**src/rtl/alu_unit_if.sv**
```systemverilog
// ---------------------------------------------------------------------------
// alu_unit_if
// Operand/result bundle for the registered 16-bit ALU.
//   in1     [15:0] operand A
//   in2     [15:0] operand B (low 4 bits are the shift amount for shifts)
//   alu_op  [2:0]  operation select
//   alu_out [15:0] registered result
//   z       [1:0]  registered flags: z[0] zero, z[1] negative
// master: the side issuing operations; slave: the ALU itself.
// ---------------------------------------------------------------------------
interface alu_unit_if;
  logic [15:0] in1;
  logic [15:0] in2;
  logic [2:0]  alu_op;
  logic [15:0] alu_out;
  logic [1:0]  z;

  modport master (
    output in1,
    output in2,
    output alu_op,
    input  alu_out,
    input  z
  );

  modport slave (
    input  in1,
    input  in2,
    input  alu_op,
    output alu_out,
    output z
  );
endinterface

```
**src/rtl/alu_unit.sv**
```systemverilog
// ---------------------------------------------------------------------------
// alu_unit
// 16-bit arithmetic/logic unit with a single output register stage.
// Ports:
//   clock  : rising-edge clock
//   reset  : asynchronous, active-high; clears result and flags at once
//   bus    : alu_unit_if.slave (in1, in2, alu_op in; alu_out, z out)
// Opcodes: 0 ADD, 1 SUB, 2 AND, 3 OR, 4 XOR, 5 SHL, 6 SHR (logical),
//          7 MUL (low 16 bits of unsigned product) when ALU_MUL_EN is
//          defined, otherwise 7 PASS (result = in1).
// Flags come from the truncated 16-bit result written on the same edge:
//   z[0] = result is zero, z[1] = result bit 15.
// Build option: define ALU_MUL_EN to replace PASS with MUL.
// ---------------------------------------------------------------------------
module alu_unit (
  input  logic   clock,
  input  logic   reset,
  alu_unit_if.slave bus
);

  localparam int DATA_W = 16;
  localparam int SHAMT_W = 4;

  typedef enum logic [2:0] {
    OP_ADD = 3'd0,
    OP_SUB = 3'd1,
    OP_AND = 3'd2,
    OP_OR  = 3'd3,
    OP_XOR = 3'd4,
    OP_SHL = 3'd5,
    OP_SHR = 3'd6,
    OP_EXT = 3'd7
  } alu_op_t;

  // Flag word for a result: {negative, zero}.
  function automatic logic [1:0] calc_flags(input logic [DATA_W-1:0] res);
    calc_flags = {res[DATA_W-1], (res == '0)};
  endfunction

  logic [DATA_W-1:0]  a_p0;
  logic [DATA_W-1:0]  b_p0;
  logic [SHAMT_W-1:0] shamt_p0;
  alu_op_t            op_p0;
  logic [DATA_W-1:0]  result_p0;
  logic [1:0]         flags_p0;

  logic [DATA_W-1:0]  alu_out_p1;
  logic [1:0]         z_p1;

  // ---- stage p0: combinational operation select ----
  assign a_p0     = bus.in1;
  assign b_p0     = bus.in2;
  assign shamt_p0 = bus.in2[SHAMT_W-1:0];
  assign op_p0    = alu_op_t'(bus.alu_op);

  always_comb begin
    result_p0 = '0;
    unique case (op_p0)
      OP_ADD: result_p0 = a_p0 + b_p0;
      OP_SUB: result_p0 = a_p0 - b_p0;
      OP_AND: result_p0 = a_p0 & b_p0;
      OP_OR:  result_p0 = a_p0 | b_p0;
      OP_XOR: result_p0 = a_p0 ^ b_p0;
      OP_SHL: result_p0 = a_p0 << shamt_p0;
      OP_SHR: result_p0 = a_p0 >> shamt_p0;
`ifdef ALU_MUL_EN
      // Only the low half of the product is kept.
      OP_EXT: result_p0 = a_p0 * b_p0;
`else
      OP_EXT: result_p0 = a_p0;
`endif
      default: result_p0 = '0;
    endcase
  end

  assign flags_p0 = calc_flags(result_p0);

  // ---- stage p1: output register ----
  // Reset clears the result too: a zero result with z[0]=0 is the
  // distinguishable "nothing computed" state seen by the sequencer.
  always_ff @(posedge clock or posedge reset) begin
    if (reset) begin
      alu_out_p1 <= '0;
      z_p1       <= 2'b00;
    end else begin
      alu_out_p1 <= result_p0;
      z_p1       <= flags_p0;
    end
  end

  assign bus.alu_out = alu_out_p1;
  assign bus.z       = z_p1;

endmodule

```
**src/flat_wrapper.sv**
```systemverilog
// flat-port wrapper written by rule: the top's interface ports become plain ports
module alu_unit_flat 
  (clock, reset, bus_in1, bus_in2, bus_alu_op, bus_alu_out, bus_z);
  alu_unit_if bus_i ();
  input  logic clock;
  input  logic reset;
  input wire logic [$bits(bus_i.in1)-1:0] bus_in1;
  input wire logic [$bits(bus_i.in2)-1:0] bus_in2;
  input wire logic [$bits(bus_i.alu_op)-1:0] bus_alu_op;
  output wire logic [$bits(bus_i.alu_out)-1:0] bus_alu_out;
  output wire logic [$bits(bus_i.z)-1:0] bus_z;
  assign bus_i.in1 = bus_in1;
  assign bus_i.in2 = bus_in2;
  assign bus_i.alu_op = bus_alu_op;
  assign bus_alu_out = bus_i.alu_out;
  assign bus_z = bus_i.z;
  alu_unit u_core (.clock(clock), .reset(reset), .bus(bus_i));
endmodule
```
**config.mk**
```make
export PLATFORM = ihp-sg13g2
export DESIGN_NAME = alu_unit_flat
export DESIGN_NICKNAME = d
export VERILOG_FILES = /design/src/rtl/alu_unit_if.sv /design/src/rtl/alu_unit.sv /design/src/flat_wrapper.sv
export SDC_FILE = /design/constraint.sdc
export NUM_CORES = 1
export LEC_CHECK = 0
export BUFFER_PORTS_ARGS = -buffer_cell sg13g2_buf_2
export CELL_PAD_IN_SITES_DETAIL_PLACEMENT = 0
export CELL_PAD_IN_SITES_GLOBAL_PLACEMENT = 1
export CORE_MARGIN = 25
export CORE_UTILIZATION = 40
export DETAILED_ROUTE_END_ITERATION = 10
export PLACE_DENSITY = 0.75
export SLEW_MARGIN = 20
export SYNTH_ARGS = -nofsm -noshare
export SYNTH_HDL_FRONTEND = slang
export SYNTH_SLANG_ARGS = --single-unit
```
**constraint.sdc**
```tcl
create_clock -name clock -period 5.99 [get_ports clock]
set_clock_uncertainty 0.05 [all_clocks]
set_input_delay 0.599 -clock clock [delete_from_list [all_inputs] [get_ports clock]]
set_output_delay 0.599 -clock clock [all_outputs]
set_load 0.02 [all_outputs]
```
# [Word-level counts from Yosys, hierarchy flattened]
# Index checks and enable logic that the tools add are counted.
[totals] regBits=18 input_bits=37 out_inout_bits=18 word_cells=19
[op_classes] add_sub_neg=2 n_eq_ne=7 shifts=2 n_mux=1 bitwise_logic=3 n_reduce_logical=2
[ops] operator="$pmux 16 s8" count=1
[ops] operator="$add 16x16->16" count=1
[ops] operator="$and 16x16->16" count=1
[ops] operator="$logic_not 16->1" count=1
[ops] operator="$or 16x16->16" count=1
[ops] operator="$shl 16x4->16" count=1
[ops] operator="$shr 16x4->16" count=1
[ops] operator="$sub 16x16->16" count=1
[ops] operator="$xor 16x16->16" count=1
[ops] operator="$eq 3x3->1 const B" count=4
[ops] operator="$eq 3x2->1 const B" count=2
[ops] operator="$eq 3x1->1 const B" count=1
[ops] operator="$logic_not 3->1" count=1

# [Longest topological paths before layout]
# Gate-level depths: netlist of the first run.
[logic_depth] ltp_word=3 ltp_mapped=18

# [Worst setup path before layout of the first run]
# No wires, ideal clock.
[synth_timing] path_kind="input to register" from="in bus_in2[0]" to="reg u_core.z_p1[0], in the netlist u_core.bus.z[0]" arrival_ns=2.506 required_time_ns=5.803 setup_slack_ns=3.297 cell_stages=17 n_path_buf=5 cell_sequence="buf_16 > or4_1 > buf_4 > nor4_2 > o21ai_1 > a221oi_1 > buf_2 > and2_2 > nand4_1 > buf_4 > nand4_1 > and4_1 > buf_8 > nand4_1 > a221oi_1 > nand4_1 > nor4_2"
[synth_between] elab_chain_cells=3 word_cells_on_any_way=9 classes_between="add/sub: 2; shift: 2; mux: 1; bitwise: 3; reduce/logical: 1"
[synth_lines] item="start: declaration" line="flat_wrapper.sv:8" source="input wire logic [$bits(bus_i.in2)-1:0] bus_in2;"
[synth_lines] item="$sub 16x16->16, or another cell as far along" line="alu_unit.sv:60" source="OP_SUB: result_p0 = a_p0 - b_p0;"
[synth_lines] item="$pmux 16 s8 *" line="alu_unit.sv:58" source="unique case (op_p0)"
[synth_lines] item="$logic_not 16->1 *" line="alu_unit.sv:37" source="calc_flags = {res[DATA_W-1], (res == '0)};"
[synth_lines] item="net u_core.flags_p0[0]" line="alu_unit.sv:45" source="logic [1:0] flags_p0;"
[synth_lines] item="end signal: assignment" line="alu_unit.sv:87" source="z_p1 <= flags_p0;"
[synth_lines] item="end: declaration" line="alu_unit.sv:48" source="logic [1:0] z_p1;"
# Mark *: on every way through the listed nets, which the timed path passes. The rest lies on a longest branch.

# [Worst setup path in the final report of the first run]
[layout_timing] from="in bus_in2[2]" to="reg u_core.z_p1[0], in the netlist u_core.bus.z[0]"
# The elaborated chain is that of the path after synthesis.

==> results_dict.tcl, run 1 <==
set metrics [dict create \
    run_status "finished, final reports clean" \
    worst-slew-pin-transition_ns 0.434 \
    drv_fanout 0 \
    hold_ws_ns 0.636 \
    layout-drive-gt1-share_pct 9.55 \
    comb_power_share_pct 51.6 \
    drv_slew 0 \
    die_h_um 199 \
    syn-num-nets 804 \
    p_leak_nw 779 \
    dp.cells 809 \
    routedWlPerCell_um 30.4 \
    antenna_found_initial 0 \
    cts_root_buf "buf_8" \
    yosysTopAreaCell "mux2_1" \
    postCtsHoldBufs 0 \
    finalPower_uw 560 \
    cts_buffers 5 \
    fin_setup_tns_ns 0 \
    crit_chain "buf_2 -> buf_1 -> nor4_2 -> nand3_1 -> nand2_2 -> xnor2_1 -> and2_1 -> nand4_1 -> nand4_1 -> and4_1 -> nand4_1 -> a221oi_1 -> nand4_1 -> nor4_2" \
    nWellTaps 0 \
    io_pins 55 \
    die_w_um 199 \
    finalSetupViolations 0 \
    cts_num_sinks 17 \
    grt_use_total_pct 8.27 \
    ctsResizeCount 0 \
    layout_setup_ws_ns 2.54 \
    instances_no_fill 817 \
    hp-class "in2async" \
    fmax_ghz 0.290 \
    drtAntennaViolNets 0 \
    overflow 0 \
    max_cap_violations 0 \
    postCtsSetupRepairBufs 0 \
    yosys.area.top_type_share_pct 9.64 \
    layout.nets 853 \
    yosysMostFrequentCell "nand2_1" \
    clkPwrFrac_pct 16.8 \
    synth-seq-cells 17 \
    crit_type "in2reg" \
    tritoncts "done" \
    clk_path_buf_depth 2 \
    slew_headroom_pct 82.7 \
    row_count 38 \
    crit_required_ns 5.94 \
    clk_pin_slew_worst_paths_ns 0.02 \
    vias_per_cell 7.28 \
    p_switching_uw 209 \
    start_util_pct 41.6 \
    grt_pass1_vias 5787 \
    areaGrowthSynthToFinish_pct 3.28 \
    switching_share_pct 37.3 \
    ir_drop_uv 537 \
    dpl.hpwl_um 21100 \
    intPower_uw 350 \
    p_per_area_nw_per_um2 61.3 \
    yosysWarnings 1 \
    cp_slowest_cell "nand3_1" \
    drt_iter0_drc 537 \
    end_kind "register" \
    yosys.cell_types.count 39 \
    arrival_ns 3.39 \
    portBuffers 54 \
    syn_area_sq_um 8840 \
    grt_max_degree 9 \
    vias 5944 \
    hold_violations 0 \
    h-tree-depth 2 \
    core_area_sq_um 21200 \
    ys.flop_type "dfrbpq_1" \
    grt_pass1_wl_um 38600 \
    route.detailed.drc 0 \
    cp_max_fo 8 \
    period_minus_slack_ns 3.45 \
    drt_wl_total_um 24900 \
    rsz0062_at_grt "no" \
    die-area_sq_um 39500 \
    startpoint_type "primary input" \
    period_share_pct 57.5 \
    slowest_delay_ns 0.40 \
    drt_pass1_iterations 5 \
    syn_area_per_cell_sq_um 11.5 \
    ys_top_cells_by_count "nand2_1 (71), a21oi_1 (65), o21ai_1 (62), nor2_1 (56), buf_1 (50)" \
    netlist_top_cells_area "mux2_1 (9.6%), dfrbpq_1 (9.4%), a21oi_1 (6.7%)" \
    syn_inst 767 \
    power_frac_seq_pct 31.7 \
    ys_seq_area_share_pct 9.42 \
    cpMostUsedCell "nand4_1" \
    place_congestion 0.559 \
    place_ws_ns 2.45 \
    antenna_cells 0 \
]
## metal layers
| layer | vias to the layer above | track usage [%] | wire [um] |
|---|---|---|---|
| Metal4 | 10 | 0.248 | 1600 |
| Metal3 | 292 | 13.9 | 12000 |
| Metal1 | 2861 | - | - |
| Metal2 | 2781 | 19.6 | 11100 |
| Metal5 | - | 0 | 65 |
## path summary, 6_finish.rpt
path                       startpoint               endpoint  slack [ns]  cells past startpoint
max in group asynchronous       reset  u_core.bus.alu_out[0]        4.97                      3
setup / recovery           bus_in2[2]        u_core.bus.z[0]        2.54                     14
min in group clock         bus_in1[2]  u_core.bus.alu_out[2]        0.87                      5
hold / removal                  reset  u_core.bus.alu_out[8]        0.64                      2
## cell families (layout without fill, tap and decap cells)
group	after synthesis	count (layout)	share of synthesized area, %
AOI/OAI and AO/OA	196	196	23.1
xor gates and xnor gates	31	31	5.09
DFF	17	17	9.42
buffers and inverters	118	168	11.9
and+or+nand+nor	348	348	36.5
muxes	57	57	14.0
## power groups by stage
stage / clock (mW) / combinational, mW / sequential, mW
3_3_place_gp: 0 / 0.279 / 0.179
6_report: 0.0938 / 0.288 / 0.177
4_1_cts: 0.0950 / 0.283 / 0.177
2_1_floorplan: 0 / 0.202 / 0.189
3_5_place_dp: 0 / 0.282 / 0.179
5_1_grt: 0.0990 / 0.313 / 0.178
## registers in the layout, indices dropped and copies added, names as in the netlist
| register | count |
|---|---|
| u_core.bus.alu_out | 16 |
| u_core.bus.z | 1 |
## placed cells by master, fill, tap and decap left out, types with 4 or more instances in the layout
cell type,count
nor3_1,15
and2_1,24
nand3_1,41
buf_1,77
nand2_1,71
nand3b_1,8
xor2_1,12
nor4_2,6
a22oi_1,20
or2_1,15
nand2b_1,20
nor2b_1,20
mux4_1,10
nor4_1,11
nand2_2,4
or3_1,9
nand4_1,28
and3_1,6
o21ai_1,62
buf_2,54
inv_1,31
and4_1,4
a21o_1,19
a221oi_1,29
a21oi_1,65
xnor2_1,19
buf_8,5
mux2_1,47
dfrbpq_1,17
nor2_1,56
## critical path, delay by kind of cell
kind / cells / cell delay, ns
XOR/XNOR: 1 / 0.23
buffers and inverters: 2 / 0.19
AO/OA/AOI/OAI: 1 / 0.18
AND/OR/NAND/NOR: 10 / 2.17
## through the flow
step	instance area (sq um)	utilization [%]
after floorplan	8840	-
after global placement	9000	42.4
after detailed placement	9000	42.4
after CTS	9130	43.0
after global routing	9130	43.0
final	9130	43.0
## cell type report
| class | count | area [sq um] |
|---|---|---|
| sequential | 17 | 833 |
| multi-input combinational | 632 | 6960 |
| fill | 1422 | 12100 |
| clock inverter | 3 | 16.3 |
| timing repair buffer | 131 | 1050 |
| inverter | 29 | 160 |
| clock buffer | 5 | 118 |
Power figures use the tool's default switching activity.
==> run 2: changes to the inputs <==
--- a/config.mk
+++ b/config.mk
@@ -11,7 +11,7 @@
 export CORE_MARGIN = 25
 export CORE_UTILIZATION = 40
 export DETAILED_ROUTE_END_ITERATION = 10
-export PLACE_DENSITY = 0.75
+export PLACE_DENSITY = 0.78
 export SLEW_MARGIN = 20
 export SYNTH_ARGS = -nofsm -noshare
 export SYNTH_HDL_FRONTEND = slang
==> constraint.sdc (replaced) <==
create_clock -name clock -period 2.9 [get_ports clock]
set_clock_uncertainty 0.05 [all_clocks]
set_input_delay 0.29 -clock clock [delete_from_list [all_inputs] [get_ports clock]]
set_output_delay 0.29 -clock clock [all_outputs]
set_load 0.02 [all_outputs]
==> results_dict.tcl, run 2 (synthesized netlist as in run 1, its figures left out) <==
set metrics [dict create \
    num-fill-cells 1420 \
    crit_required_ns 2.85 \
    route.detailed.drc 0 \
    fmax_ghz 0.371 \
    layout_commonest_cell "buf_1" \
    largest_reg_flops 16 \
    drt_iter0_drc 550 \
    run_status "finished, final reports clean" \
    grt_max_degree 9 \
    grt_use_total_pct 8.28 \
    fin_setup_tns_ns 0 \
    portBuffers 54 \
    dpl.hpwl_um 21400 \
    multi_input_area_sq_um 6960 \
    max_cap_violations 0 \
    p_per_area_nw_per_um2 124 \
    cp_top_family "simple AND/OR/NAND/NOR gates" \
    tritoncts "done" \
    nWellTaps 0 \
    drtAntennaViolNets 0 \
    core_area_sq_um 21200 \
    drt_pass1_iterations 5 \
    antenna_cells 0 \
    row_count 38 \
    register_area_sq_um 833 \
    worst-slew-pin-transition_ns 0.362 \
    hold_violations 0 \
    crit_type "in2reg" \
    critPathLaunch "bus_in2[1]" \
    postCtsHoldBufs 0 \
    layout.nets 888 \
    drv_fanout 0 \
    cp_max_fo 7 \
    h-tree-depth 2 \
    postCtsSetupRepairBufs 0 \
    rsz0062_at_grt "no" \
    drt_wl_total_um 25200 \
    slowest_delay_ns 0.27 \
    ir_drop_uv 1550 \
    critPathBufInv 2 \
    startpoint_type "primary input" \
    grt_pass1_vias 5784 \
    cts_buffers 5 \
    routedWlPerCell_um 29.6 \
    finalSetupViolations 0 \
    p_leak_nw 763 \
    slew_headroom_pct 85.6 \
    antenna_found_initial 0 \
    die_h_um 199 \
    die_w_um 199 \
    overflow 0 \
    mostFrequentLayoutCells "buf_1 (97), nand2_1 (71), buf_2 (66), a21oi_1 (65), o21ai_1 (62)" \
    arrival_ns 2.65 \
    place_congestion 0.551 \
    drv_slew 0 \
    hp-class "in2async" \
    die-area_sq_um 39500 \
    period_share_pct 93.0 \
    cpMostUsedCell "nand4_1" \
    start_util_pct 41.6 \
    io_pins 55 \
    cts_root_buf "buf_8" \
    grt_pass1_wl_um 38500 \
    vias_per_cell 7.17 \
    period_minus_slack_ns 2.70 \
    clk_path_buf_depth 2 \
    cts_num_sinks 17 \
    layout-drive-gt1-share_pct 10.9 \
    fin_util_pct 44.4 \
    cp_slowest_cell "and4_1" \
    crit_chain "buf_2 -> buf_1 -> nor3_1 -> a21oi_1 -> and3_1 -> a221oi_1 -> or2_1 -> nand4_1 -> nand4_1 -> and4_1 -> nand4_1 -> a221oi_1 -> nand4_1 -> nor4_2" \
    hold_ws_ns 0.322 \
    vias 6111 \
    areaGrowthSynthToFinish_pct 6.65 \
    end_kind "register" \
    clk_pin_slew_worst_paths_ns 0.02 \
    ctsResizeCount 0 \
]
[run 2: cell count changes in the layout (fill, tap and decap cells not counted)]
| cell | change |
|---|---|
| buf_1 | +20 |
| buf_4 | +3 |
| buf_2 | +12 |
[run 2: final cells by class]
cell class / count / area share [%]
Clock buffer: 5 / 1.25
Inverter: 29 / 1.69
Multi-Input combinational cell: 632 / 73.8
Timing Repair Buffer: 166 / 14.3
Clock inverter: 3 / 0.173
Sequential cell: 17 / 8.83
[run 2: metal layers]
metal   routed length (um)  vias to the layer above  global-route usage [%]
Metal1                   -                     2933                       -
Metal2               11500                     2850                    20.1
Metal5                  20                        -                       0
Metal3               11900                      321                    13.6
Metal4                1770                        7                   0.135
[run 2: worst paths after layout]
path                                          to  slack, ns  cells past startpoint
min in group clock         u_core.bus.alu_out[0]       0.54                      4
max in group asynchronous  u_core.bus.alu_out[6]       2.19                      3
min                        u_core.bus.alu_out[8]       0.32                      2
max                              u_core.bus.z[0]       0.20                     14
[run 2: where the power goes]
| part | switching (mW) | total [mW] | internal, mW |
|---|---|---|---|
| sequential | 0.00544 | 0.366 | 0.361 |
| clock | 0.0639 | 0.194 | 0.130 |
| combinational | 0.367 | 0.611 | 0.244 |
| total | 0.437 | 1.17 | 0.734 |
[run 2: metrics by stage]
| stage | cells | total power, mW | setup slack, ns | area [sq um] |
|---|---|---|---|---|
| floorplan | 767 | 0.808 | 0.516 | 8840 |
| global placement | 843 | 0.962 | 0.0680 | 9290 |
| detailed placement | 843 | 0.969 | 0.0833 | 9290 |
| CTS | 851 | 1.17 | 0.224 | 9420 |
| global route | 852 | 1.24 | 0.0122 | 9430 |
| finish | 852 | 1.17 | 0.203 | 9430 |
==> run 3: changes to the inputs <==
--- a/config.mk
+++ b/config.mk
@@ -9,9 +9,9 @@
 export CELL_PAD_IN_SITES_DETAIL_PLACEMENT = 0
 export CELL_PAD_IN_SITES_GLOBAL_PLACEMENT = 1
 export CORE_MARGIN = 25
-export CORE_UTILIZATION = 40
+export CORE_UTILIZATION = 35
 export DETAILED_ROUTE_END_ITERATION = 10
-export PLACE_DENSITY = 0.78
+export PLACE_DENSITY = 0.7
 export SLEW_MARGIN = 20
 export SYNTH_ARGS = -nofsm -noshare
 export SYNTH_HDL_FRONTEND = slang
==> results_dict.tcl, run 3 (synthesized netlist as in run 1, its figures left out) <==
set metrics [dict create \
    cts_root_buf "buf_8" \
    layout.nets 901 \
    multi_input_area_sq_um 6980 \
    io_pins 55 \
    dpl.hpwl_um 21500 \
    period_share_pct 94.1 \
    cp_max_fo 8 \
    rsz0062_at_grt "no" \
    drv_fanout 0 \
    hp-class "in2async" \
    start_util_pct 36.0 \
    vias 6034 \
    max_cap_violations 0 \
    die_w_um 209 \
    antenna_cells 0 \
    place_congestion 0.514 \
    clk_pin_slew_worst_paths_ns 0.03 \
    layout-drive-gt1-share_pct 10.9 \
    place_ws_ns -0.116 \
    routedWlPerCell_um 29.3 \
    nWellTaps 0 \
    register_area_sq_um 833 \
    areaGrowthSynthToFinish_pct 8.00 \
    vias_per_cell 6.98 \
    hold_violations 0 \
    mostFrequentLayoutCells "buf_1 (111), nand2_1 (71), a21oi_1 (65), buf_2 (65), o21ai_1 (62)" \
    die-area_sq_um 43700 \
    p_leak_nw 956 \
    crit_type "in2reg" \
    core_area_sq_um 24500 \
    drv_slew 0 \
    h-tree-depth 2 \
    row_count 41 \
    ir_drop_uv 1240 \
    finalSetupViolations 0 \
    grt_use_total_pct 7.50 \
    grt_pass1_vias 5929 \
    end_kind "register" \
    antenna_found_initial 0 \
    period_minus_slack_ns 2.73 \
    grt_max_degree 9 \
    layout_commonest_cell "buf_1" \
    worst-slew-pin-transition_ns 0.395 \
    overflow 0 \
    cts_buffers 5 \
    critPathLaunch "bus_in2[0]" \
    die_h_um 209 \
    drtAntennaViolNets 0 \
    cts_num_sinks 17 \
    largest_reg_flops 16 \
    tritoncts "done" \
    drt_iter0_drc 420 \
    fmax_ghz 0.367 \
    crit_required_ns 2.85 \
    grt_pass1_wl_um 39200 \
    num-fill-cells 1707 \
    p_per_area_nw_per_um2 123 \
    slew_headroom_pct 84.2 \
    run_status "finished, final reports clean" \
    layout_setup_ws_ns 0.172 \
    drt_pass1_iterations 4 \
    drt_wl_total_um 25400 \
    clk_path_buf_depth 2 \
    startpoint_type "primary input" \
    postCtsHoldBufs 0 \
    fin_util_pct 38.9 \
    route.detailed.drc 0 \
    portBuffers 54 \
    arrival_ns 2.68 \
]
==> run 3: cell types whose count changed in the layout (fill, tap and decap cells not counted) <==
cell,delta
nor3_1,-1
nor4_1,-1
nor4_2,+1
buf_2,-1
buf_4,-1
buf_1,+14
buf_8,+1
nor3_2,+1
==> run 3: where the power goes <==
part | internal, mW | switching, mW | total [mW]
Clock | 0.130 | 0.0635 | 0.194
Sequential | 0.361 | 0.00583 | 0.366
Combinational | 0.250 | 0.368 | 0.618
==> run 3: stage by stage <==
| step | std cells | hold slack (ns) | total power [mW] | TNS [ns] | area [sq um] |
|---|---|---|---|---|---|
| 4_1_cts | 862 | 0.352 | 1.17 | 0 | 9500 |
| 2_1_floorplan | 767 | 0.432 | 0.808 | 0 | 8840 |
| 3_3_place_gp | 854 | 0.484 | 0.978 | -0.0845 | 9370 |
| 5_1_grt | 865 | 0.365 | 1.25 | 0 | 9550 |
| 3_5_place_dp | 854 | 0.484 | 0.974 | -0.116 | 9370 |
| 6_report | 865 | 0.354 | 1.18 | 0 | 9550 |
==> run 3: critical path, cell delays in order <==
cell      delay [ns]
buf_2           0.07
buf_1           0.14
buf_2           0.20
buf_2           0.15
buf_2           0.17
mux2_1          0.22
and2_1          0.09
a21oi_1         0.07
o21ai_1         0.08
a221oi_1        0.31
nand3_1         0.15
nor3_2          0.17
nand4_1         0.16
nor4_2          0.12
nand4_1         0.18
nor4_2          0.10
==> run 3: area by class of cell <==
| type | instances | share of cell area, % |
|---|---|---|
| Sequential cell | 17 | 8.72 |
| Clock inverter | 3 | 0.171 |
| Multi-Input combinational cell | 632 | 73.0 |
| Timing Repair Buffer | 179 | 15.2 |
| Clock buffer | 5 | 1.23 |
| Inverter | 29 | 1.67 |
==> run 3: layer usage <==
metal | share of wire [%] | GRT usage, % | routed length, um
Metal3 | 51 | 13.5 | 12900
Metal2 | 44 | 16.7 | 11300
Metal5 | 0.21 | 0.0627 | 53
Metal4 | 4.5 | 0.00983 | 1140
==> run 3: final timing paths <==
check / end / slack, ns / depth (start not counted)
max in group asynchronous: u_core.bus.alu_out[1] / 2.15 / 3
worst min-delay path: u_core.bus.alu_out[8] / 0.35 / 2
min in group clock: u_core.bus.alu_out[0] / 0.56 / 4
worst max-delay path: u_core.bus.z[0] / 0.17 / 16
==> run 3: what timing repair did <==
| action | CTS | global route |
|---|---|---|
| endpoints found under the setup margin | 0 | 1 |
| gates resized for setup | 0 | 5 |
| setup buffers | 0 | 3 |
